===== src/rtl/serial_sub_ctrl.sv =====
// serial_sub_ctrl: bit-serial unsigned subtractor sequencer.
// Computes diff = a - b one bit per clock, LSB first, through a single
// full-subtractor slice with a registered borrow. start/busy/done handshake.
module serial_sub_ctrl #(
    parameter int unsigned WIDTH = 8
) (
    input  logic             clk,
    input  logic             rst_n,
    input  logic             start,
    input  logic [WIDTH-1:0] a,
    input  logic [WIDTH-1:0] b,
    output logic             busy,
    output logic             done,
    output logic [WIDTH-1:0] diff,
    output logic             bo
);

    localparam int unsigned CNT_W = (WIDTH > 1) ? $clog2(WIDTH) : 1;
    localparam logic [CNT_W-1:0] LAST = CNT_W'(WIDTH - 1);

    typedef enum logic [1:0] {StIdle, StRun, StDone} state_e;

    state_e             state_q, state_d;
    logic [WIDTH-1:0]   a_sr_q, a_sr_d;
    logic [WIDTH-1:0]   b_sr_q, b_sr_d;
    logic [WIDTH-1:0]   diff_q, diff_d;
    logic [CNT_W-1:0]   cnt_q, cnt_d;
    logic               br_q, br_d;
    logic               bo_q, bo_d;

    logic               x, y, dbit, br_next;

    // One subtractor slice on the current LSBs of the operand shift registers.
    always_comb begin
        x       = a_sr_q[0];
        y       = b_sr_q[0];
        dbit    = x ^ y ^ br_q;
        br_next = (~x & y) | (~(x ^ y) & br_q);
    end

    // Sequencer next-state and datapath updates; everything holds by default.
    always_comb begin
        state_d = state_q;
        a_sr_d  = a_sr_q;
        b_sr_d  = b_sr_q;
        diff_d  = diff_q;
        cnt_d   = cnt_q;
        br_d    = br_q;
        bo_d    = bo_q;
        unique case (state_q)
            StIdle: begin
                if (start) begin
                    a_sr_d  = a;
                    b_sr_d  = b;
                    br_d    = 1'b0;
                    diff_d  = '0;
                    cnt_d   = '0;
                    state_d = StRun;
                end
            end
            StRun: begin
                // Difference bits enter at the MSB so bit i lands at diff[i]
                // after WIDTH shifts; shift form keeps WIDTH=1 legal.
                diff_d            = diff_q >> 1;
                diff_d[WIDTH-1]   = dbit;
                a_sr_d            = a_sr_q >> 1;
                b_sr_d            = b_sr_q >> 1;
                br_d              = br_next;
                cnt_d             = cnt_q + 1'b1;
                if (cnt_q == LAST) begin
                    bo_d    = br_next;
                    state_d = StDone;
                end
            end
            StDone: begin
                state_d = StIdle;
            end
            default: begin
                state_d = StIdle;
            end
        endcase
    end

    // State and datapath registers with asynchronous clear.
    always_ff @(posedge clk or negedge rst_n) begin
        if (!rst_n) begin
            state_q <= StIdle;
            a_sr_q  <= '0;
            b_sr_q  <= '0;
            diff_q  <= '0;
            cnt_q   <= '0;
            br_q    <= 1'b0;
            bo_q    <= 1'b0;
        end else begin
            state_q <= state_d;
            a_sr_q  <= a_sr_d;
            b_sr_q  <= b_sr_d;
            diff_q  <= diff_d;
            cnt_q   <= cnt_d;
            br_q    <= br_d;
            bo_q    <= bo_d;
        end
    end

    assign busy = (state_q == StRun);
    assign done = (state_q == StDone);
    assign diff = diff_q;
    assign bo   = bo_q;

endmodule


===== config.mk =====
export PLATFORM = ihp-sg13g2
export DESIGN_NAME = serial_sub_ctrl
export DESIGN_NICKNAME = d
export VERILOG_FILES = /design/src/rtl/serial_sub_ctrl.sv
export SDC_FILE = /design/constraint.sdc
export NUM_CORES = 1
export LEC_CHECK = 0
export BUFFER_PORTS_ARGS = -buffer_cell sg13g2_buf_2
export CORE_MARGIN = 17
export CORE_UTILIZATION = 49
export CTS_CLUSTER_DIAMETER = 120
export DETAILED_ROUTE_END_ITERATION = 12
export GPL_TIMING_DRIVEN = 0
export PLACE_DENSITY = 0.77
export SLEW_MARGIN = 20
export SYNTH_ARGS = -nofsm -noshare
export SYNTH_HDL_FRONTEND = slang
export SYNTH_SLANG_ARGS = --single-unit

===== constraint.sdc =====
create_clock -name clk -period 0.9 [get_ports clk]
set_input_delay 0.09 -clock clk [delete_from_list [all_inputs] [get_ports clk]]
set_output_delay 0.09 -clock clk [all_outputs]
set_load 0.02 [all_outputs]

## Yosys cells after proc, flatten, opt, wreduce, memory -nomap -nowiden

Cells that the tools add are included.
Widths: inputs -> output; s select.

- $add $sub $neg: 1
- $mul: 0
- Divide/modulo/power cells: 0
- Magnitude comparators: 0
- Equality and inequality tests: 5
- Shifts and indexed selects: 0
- Mux-type cells: 13
- Bitwise operators: 7
- Reduce and logical (&&, ||, !) cells: 5

Operator list:

| operator | count |
|---|---|
| $pmux 8 s2 | 3 |
| $mux 8 | 3 |
| $pmux 3 s2 | 1 |
| $reduce_and 2->1 | 3 |
| $mux 2 | 2 |
| $pmux 2 s2 | 1 |
| $add 3x1->3 const B | 1 |
| $eq 3x3->1 const B | 1 |
| $mux 3 | 1 |
| $and 1x1->1 | 2 |
| $eq 2x1->1 const B | 1 |
| $eq 2x2->1 const B | 1 |
| $logic_not 2->1 | 1 |
| $ne 2x1->1 const B | 1 |
| $ne 2x2->1 const B | 1 |
| $not 1->1 | 2 |
| $pmux 1 s2 | 1 |
| $reduce_bool 2->1 | 1 |
| $xor 1x1->1 | 2 |
| $mux 1 | 1 |
| $or 1x1->1 | 1 |

- Register bits: 31
- Latch bits: 0
- Bits in writable memories: 0
- ROM bits: 0
- Memories kept: 0

## Longest topological paths before layout

Gate-level depths: netlist (run 1).

- Word-level depth: 5
- Depth in mapped cells: 6
- Gate-level depth less buffers: 5

## Worst setup path before layout (run 1)

OpenSTA, ideal clock, no wires.

- Path kind: reg-to-reg
- Start point: reg state_q[1]
- End point: reg bo_q, in the netlist bo
- Data arrival time: 0.784 ns
- Required time: 0.778 ns
- Setup slack: -0.006 ns
- Stages on the path, launching flop included: 7
- Period minus slack after synthesis: 0.906 ns
- Cell sequence: dfrbpq_1 > nand2b_2 > buf_8 > inv_8 > nand3_1 > nor2_2 > mux2_1

- Word-level cells in the longest chain between the ends: 2

RTL lines:

| what | RTL line | text |
|---|---|---|
| start: declaration | 23 | `state_e state_q, state_d;` |
| start signal: assignment | 87 | `state_q <= StIdle;` |
| start signal: assignment | 95 | `state_q <= state_d;` |
| $eq 2x1->1 | -- |  |
| named net busy | 12 | `output logic busy,` |
| $reduce_and 2->1 (no source line) | -- |  |
| end signal: assignment | 101 | `bo_q <= bo_d;` |
| end: declaration | 29 | `logic bo_q, bo_d;` |

The timed path passes the listed nets, and every way through them passes these cells.
A chain may end at the register's enable or synchronous reset.

## Worst setup path in the final report (run 1)

- Start point: reg state_q[1]
- End point: reg a_sr_q[4]

- Word-level cells in the longest chain between the ends: 3
- Elaborated cells between the ends (all ways): 6

RTL lines:

| what | RTL line | text |
|---|---|---|
| $eq 2x1->1 / $logic_not 2->1 (equally long branches) | 50 | `unique case (state_q)` |
| $reduce_bool 2->1 (no source line) / $ne 2x2->1 (equally long branches) | -- |  |
| $reduce_and 2->1 (no source line) | -- |  |
| end signal: assignment | 96 | `a_sr_q <= a_sr_d;` |
| end: declaration | 24 | `logic [WIDTH-1:0] a_sr_q, a_sr_d;` |

Parallel ways exist; a longest one is shown, timed or not.

==> qor.yml, run 1 <==
p_sw_frac: 0.248
grt.total_usage: 0.0671
maxSlewHeadroom: 0.907
hold_violations: 0
ioPinCount: 30
metal3_usage: 0.0894
rsz0062_at_grt: "true"
synth_area_um2: 2560
route.vias.total: 1153
fanout_violations: 0
maxClockFrequency_mhz: 965
syn-mean-instance-area_um2: 22.3
synthDominantCellAreaShare: 0.593
layout.cells.most_common_list: "sg13g2_mux2_1 (30), sg13g2_dfrbpq_1 (29), sg13g2_buf_2 (29), sg13g2_buf_1 (22), sg13g2_inv_1 (12)"
combPwrFrac: 0.385
power.share.sequential: 0.484
worstSetupPathType: "reg -> reg"
timing_worst_slew_pin_value_ns: 0.233
setup_ws_ns: -0.136
worst_hold_path_type: "in -> reg"
drt-wirelength-per-cell_um: 27.9
place_area_um2: 2910
final.hold.worst_slack_ns: 0.109
syn_to_final_growth_pct: 37.3
post_route_cells_drive_above_1_share: 0.323
area_of_the_die_um2: 11300
fin_skew_ns: 0.00826
power.clock.fraction: 0.131
clk-insertion-delay-late_ns: 0.22
final_common_cell: "sg13g2_mux2_1"
timing_max_transition_violations_final: 0
die_h_um: 106
num-fill-cells: 203
timing.final.crit_share: 1.15
drtPass1Iterations: 4
yosysWarnings: 1
totalWireLength_um: 5180
failed_checks: "negative setup slack"
p_int_w: 0.00457
routabilityCongestion: 0.474
finalCriticalPeriod_ns: 1.04
global_route.usage.metal4: 0.00215
cts_max_path_buffers: 2
grt_pass1_vias: 1163
die_width_um: 106
antennaDiodeCount: 0
layout.nets: 200
cts_tree: "built"
yosys.cell_types.count: 19
initial_antenna_violation_count: 0
totalNegativeSetupSlack_ns: -2.56
ys.flop_type: "sg13g2_dfrbpq_1"
global_route_wire_length_before_repair_um: 7980
buffer_ports.inserted: 29
synth-seq-area-share: 0.593
worst_setup_path_start_kind: "flop"
rows: 18
synth_top_cells_by_area: "sg13g2_dfrbpq_1 (59%), sg13g2_mux2_1 (21%), sg13g2_a22oi_1 (4.7%), sg13g2_inv_1 (2.5%), sg13g2_o21ai_1 (2.5%)"
vias_per_cell: 6.20
cts.sinks: 31
yosys_register_bits: 31
ant_nets: 0
grt_overflow: 0
grt.metal2_usage: 0.189
grt_start_max_net_pins: 9
clockRootBuffer: "sg13g2_buf_4"
setup_violations: 28
power.net_switching_w: 0.00151
worst_ep_required_time_ns: 1.00
cts.clk_slew.worst_paths_ns: 0.04
tapcell_count: 0
mappedNetlistNets: 134
core_um2: 4900
place_hpwl_um: 3130
postSynthCellCount: 115
critical_path.max_fanout: 4
design_area_um2: 3520
cellLeakagePower_nw: 122
post-synth-top-area-cell: "sg13g2_dfrbpq_1"
cts.htree.levels: 3
run_status: "finished with violations"
floorplan.initialDensity: 0.523
cts_hold_buf: 0
cts-buffers-inserted: 9
worst_setup_path_end_kind: "flop"
drc: 0
max_cap_violations: 0
timing.critical_path.arrival_ns: 1.14
busiest_layer: "Metal2"
vdd_drop_max_uv: 7780
power.density_nw_per_um2: 1730
drt_first_iter_violations: 60
==> power by group through the flow <==
stage               clock network (W)  registers [W]  logic, W
floorplan                           0        0.00296   0.00111
global placement                    0        0.00291   0.00150
detailed placement                  0        0.00294   0.00162
CTS                          0.000795        0.00291   0.00228
global route                 0.000872        0.00299   0.00253
finish                       0.000797        0.00294   0.00235
==> synthesized netlist by cell type, types with 2 or more instances <==
cell / n
sg13g2_a21oi_1: 2
sg13g2_a22oi_1: 11
sg13g2_buf_2: 3
sg13g2_dfrbpq_1: 31
sg13g2_inv_1: 12
sg13g2_mux2_1: 30
sg13g2_nand2_1: 5
sg13g2_nor2_1: 4
sg13g2_o21ai_1: 7
==> kinds of logic (layout without fill, tap and decap cells) <==
| kind of cell | after synthesis | in the layout | share of synthesized area |
|---|---|---|---|
| DFF | 31 | 31 | 0.593 |
| xor gates and xnor gates | 2 | 2 | 0.0113 |
| AOI/OAI and AO/OA | 20 | 20 | 0.0785 |
| and+or+nand+nor | 14 | 14 | 0.0467 |
| muxes | 30 | 30 | 0.212 |
| buffers and inverters | 18 | 89 | 0.0581 |
==> layout make-up <==
cell class	instances	area (µm²)	area share
plain buffers	3	92.5	0.0263
repair buffers	57	740	0.210
multi-input cells	66	898	0.255
flip-flops and latches	31	1520	0.433
clock inverters	1	5.44	0.00155
inverters	13	85.3	0.0242
clock buffers	15	174	0.0495
==> critical path: stages, from the launching register on <==
cell and delay (ns):
sg13g2_dfrbpq_2 0.19, sg13g2_nand2b_2 0.14, sg13g2_buf_16 0.10, sg13g2_buf_1 0.08, sg13g2_buf_8 0.08, sg13g2_buf_8 0.07, sg13g2_mux2_1 0.13, sg13g2_mux2_1 0.12
==> final timing paths <==
kind                                   startpoint                    end  slack [ns]  depth (start not counted)
setup / recovery           state_q[1]$_DFFE_PN0P_  a_sr_q[4]$_DFFE_PN0P_       -0.14                          7
hold / removal                               a[7]  a_sr_q[7]$_DFFE_PN0P_        0.11                          3
setup reg to reg           state_q[1]$_DFFE_PN0P_  a_sr_q[4]$_DFFE_PN0P_       -0.14                          7
hold reg to reg               diff[7]$_DFFE_PN0P_    diff[7]$_DFFE_PN0P_        0.31                          2
max in group asynchronous                   rst_n    diff[0]$_DFFE_PN0P_        0.18                          4
min in group asynchronous                   rst_n    diff[1]$_DFFE_PN0P_        0.16                          2
==> per-stage QoR <==
step	util	power [W]	setup WS (ns)	instances
after global placement	0.578	0.00442	-0.0769	144
after global routing	0.718	0.00639	-0.198	186
after CTS	0.711	0.00599	-0.110	186
after floorplan	-	0.00408	-0.00145	115
final	0.718	0.00608	-0.136	186
after detailed placement	0.594	0.00455	-0.591	155
==> per-layer routing <==
| layer | wire [µm] | vias up |
|---|---|---|
| Metal1 | - | 573 |
| Metal2 | 2970 | 537 |
| Metal3 | 1980 | 40 |
| Metal4 | 213 | 3 |
| Metal5 | 19 | - |
==> what timing repair did <==
| action | CTS | global route |
|---|---|---|
| pin swaps | 2 | 5 |
| gates resized for setup | 35 | 4 |
| endpoints found under the hold margin | 0 | 0 |
| setup endpoints to repair | 29 | 28 |
| setup buffers | 18 | 1 |
==> sequential cells by signal, summed over array words and instances, names as in the netlist <==
signal / flops
diff: 8
a_sr_q: 8
cnt_q: 3
bo: 1
br_q: 1
b_sr_q: 8
state_q: 2
Note: power is estimated with default switching activity, not from simulation.
==> run 2: changes to the inputs <==
- CAP_MARGIN: not set -> 20
- CORE_UTILIZATION: 49 -> 58
- PLACE_DENSITY: 0.77 -> 0.86
- RECOVER_POWER: not set -> 100
- clock period: 0.9 -> 1.3 ns (I/O delays scaled with it)
==> run 2 against run 1 <==
The run now ends clean. Cell area is 15% lower. Clock power is 56% lower. Wire length is 15% lower. Hold slack better by 0.017 ns. Sequential share of layout area is 7.5 points higher. Sequential power is 31% lower. Core utilization is 1.0 points lower. Final cell count is 11% lower. Clock skew hardly changed. Largest cell class unchanged. Largest power group unchanged. Highest routed layer is now Metal4.
==> qor.yml, run 2 (same netlist as run 1, synthesis figures left out) <==
power.clock.fraction: 0.100
worst_hold_path_type: "in -> reg"
ant_nets: 0
route.vias.total: 1011
cts-buffers-inserted: 9
initial_antenna_violation_count: 0
power.share.sequential: 0.579
finalCriticalPeriod_ns: 1.21
rsz0062_at_grt: "false"
cp_cell_sequence: "nand2b_2 -> buf_8 -> buf_4 -> buf_4 -> buf_4 -> mux2_1 -> mux2_1"
clockRootBuffer: "sg13g2_buf_2"
p_int_w: 0.00260
wl_metal3_um: 1760
grt_start_max_net_pins: 9
final_common_cell: "sg13g2_buf_2"
multi_input_comb_area_um2: 894
timing_max_transition_violations_final: 0
layout.nets: 185
core_um2: 4230
final-instance-count-excl-fill: 165
worst_ep_required_time_ns: 1.41
drt_first_iter_violations: 52
maxClockFrequency_mhz: 824
combPwrFrac: 0.321
critical_path.max_fanout: 8
pre_cts_ws_ns: -0.230
totalWireLength_um: 4380
antennaDiodeCount: 0
timing.critical_path.mode_cell: "sg13g2_buf_4"
timing_worst_slew_pin_value_ns: 0.235
grt.metal2_usage: 0.188
hold_violations: 0
layout.cells.most_common_list: "sg13g2_buf_2 (32), sg13g2_mux2_1 (30), sg13g2_dfrbpq_1 (30), sg13g2_buf_1 (18), sg13g2_inv_1 (13)"
floorplan.initialDensity: 0.606
busiest_layer: "Metal2"
setup_ws_ns: 0.0862
worst_setup_path_end_kind: "flop"
cp_slowest_cell: "sg13g2_dfrbpq_1"
worst_setup_path_start_kind: "flop"
global_route.usage.metal4: 0
max_cap_violations: 0
vias_per_cell: 6.13
ioPinCount: 30
cts.sinks: 31
max_stage_delay_ns: 0.24
die_width_um: 100
maxSlewHeadroom: 0.906
metal3_usage: 0.0965
drt-wirelength-per-cell_um: 26.6
cellLeakagePower_nw: 94.6
routabilityCongestion: 0.473
grt_pass1_vias: 1084
cts_max_path_buffers: 2
cts.htree.levels: 3
placed_cells_incl_taps: 155
cts.clk_slew.worst_paths_ns: 0.05
clk-insertion-delay-late_ns: 0.23
post_route_cells_drive_above_1_share: 0.242
cts_tree: "built"
tapcell_count: 0
run_status: "completed"
final.hold.worst_slack_ns: 0.126
cts_hold_buf: 0
fanout_violations: 0
setup_violations: 0
drc: 0
buffer_ports.inserted: 29
timing.critical_path.arrival_ns: 1.33
p_sw_frac: 0.256
place_hpwl_um: 3330
grt.total_usage: 0.0683
worstSetupPathType: "reg -> reg"
rows: 17
drtPass1Iterations: 4
die_h_um: 100
timing.final.crit_share: 0.934
power.density_nw_per_um2: 1170
global_route_wire_length_before_repair_um: 7120
fin_skew_ns: 0.00839
seqCellArea_um2: 1520
wl_metal2_um: 2590
area_of_the_die_um2: 10100
grt_overflow: 0
metal4RoutedLength_um: 37
syn_to_final_growth_pct: 16.8
vdd_drop_max_uv: 7560
num-fill-cells: 199
power.net_switching_w: 0.000894
run 2: changes by cell type in the layout (fill, tap and decap cells not counted), sizes merged:
| cell | change |
|---|---|
| buf | -21 |
run 2: routing by layer:
metal,vias to the layer above,part of all wire
Metal1,525,-
Metal2,476,0.59
Metal3,10,0.40
Metal4,0,0.0084
Metal5,-,0
run 2: critical path: cells and delay by family (launching register included):
| kind | cells | cell delay, ns |
|---|---|---|
| flops | 1 | 0.24 |
| simple gates | 1 | 0.12 |
| mux | 2 | 0.29 |
| buf+inv | 4 | 0.46 |
run 2: per-stage QoR:
step                utilization  TNS, ns  instance area, µm²  total power (W)
global route              0.708        0                2990          0.00368
detailed placement        0.687    -1.63                2900          0.00316
floorplan                     -        0                2560          0.00282
finish                    0.708        0                2990          0.00349
CTS                       0.711        0                3010          0.00352
global placement          0.669        0                2830          0.00305
run 2: final timing paths:
| path | from | to | slack (ns) | depth (start not counted) |
|---|---|---|---|---|
| setup / recovery | state_q[1]$_DFFE_PN0P_ | b_sr_q[1]$_DFFE_PN0P_ | 0.09 | 7 |
| hold / removal | a[7] | a_sr_q[7]$_DFFE_PN0P_ | 0.13 | 3 |
| setup reg to reg | state_q[1]$_DFFE_PN0P_ | b_sr_q[1]$_DFFE_PN0P_ | 0.09 | 7 |
| hold reg to reg | diff[7]$_DFFE_PN0P_ | diff[7]$_DFFE_PN0P_ | 0.31 | 2 |
| max in group asynchronous | rst_n | b_sr_q[3]$_DFFE_PN0P_ | 0.81 | 3 |
| min in group asynchronous | rst_n | cnt_q[2]$_DFFE_PN0P_ | 0.44 | 3 |
run 2: timing repair:
action | 4_1_cts | 5_1_grt
endpoints found under the setup margin | 11 | 16
pin swaps | 1 | 0
gates resized for setup | 6 | 2
setup buffers | 0 | 0
run 2: final cells by class:
cell class,count,share of cell area
timing repair buffer,40,0.115
multi-input combinational,66,0.299
clock inverter,1,0.00182
inverter,13,0.0279
clock buffer,9,0.0273
sequential,31,0.508
buffer,5,0.0212
run 2: power by group through the flow:
stage	Combinational, W	Clock [W]	Sequential [W]
final	0.00112	0.000348	0.00202
after global routing	0.00123	0.000397	0.00206
after CTS	0.00115	0.000349	0.00203
after detailed placement	0.00113	0	0.00204
after global placement	0.00103	0	0.00202
after floorplan	0.000765	0	0.00205
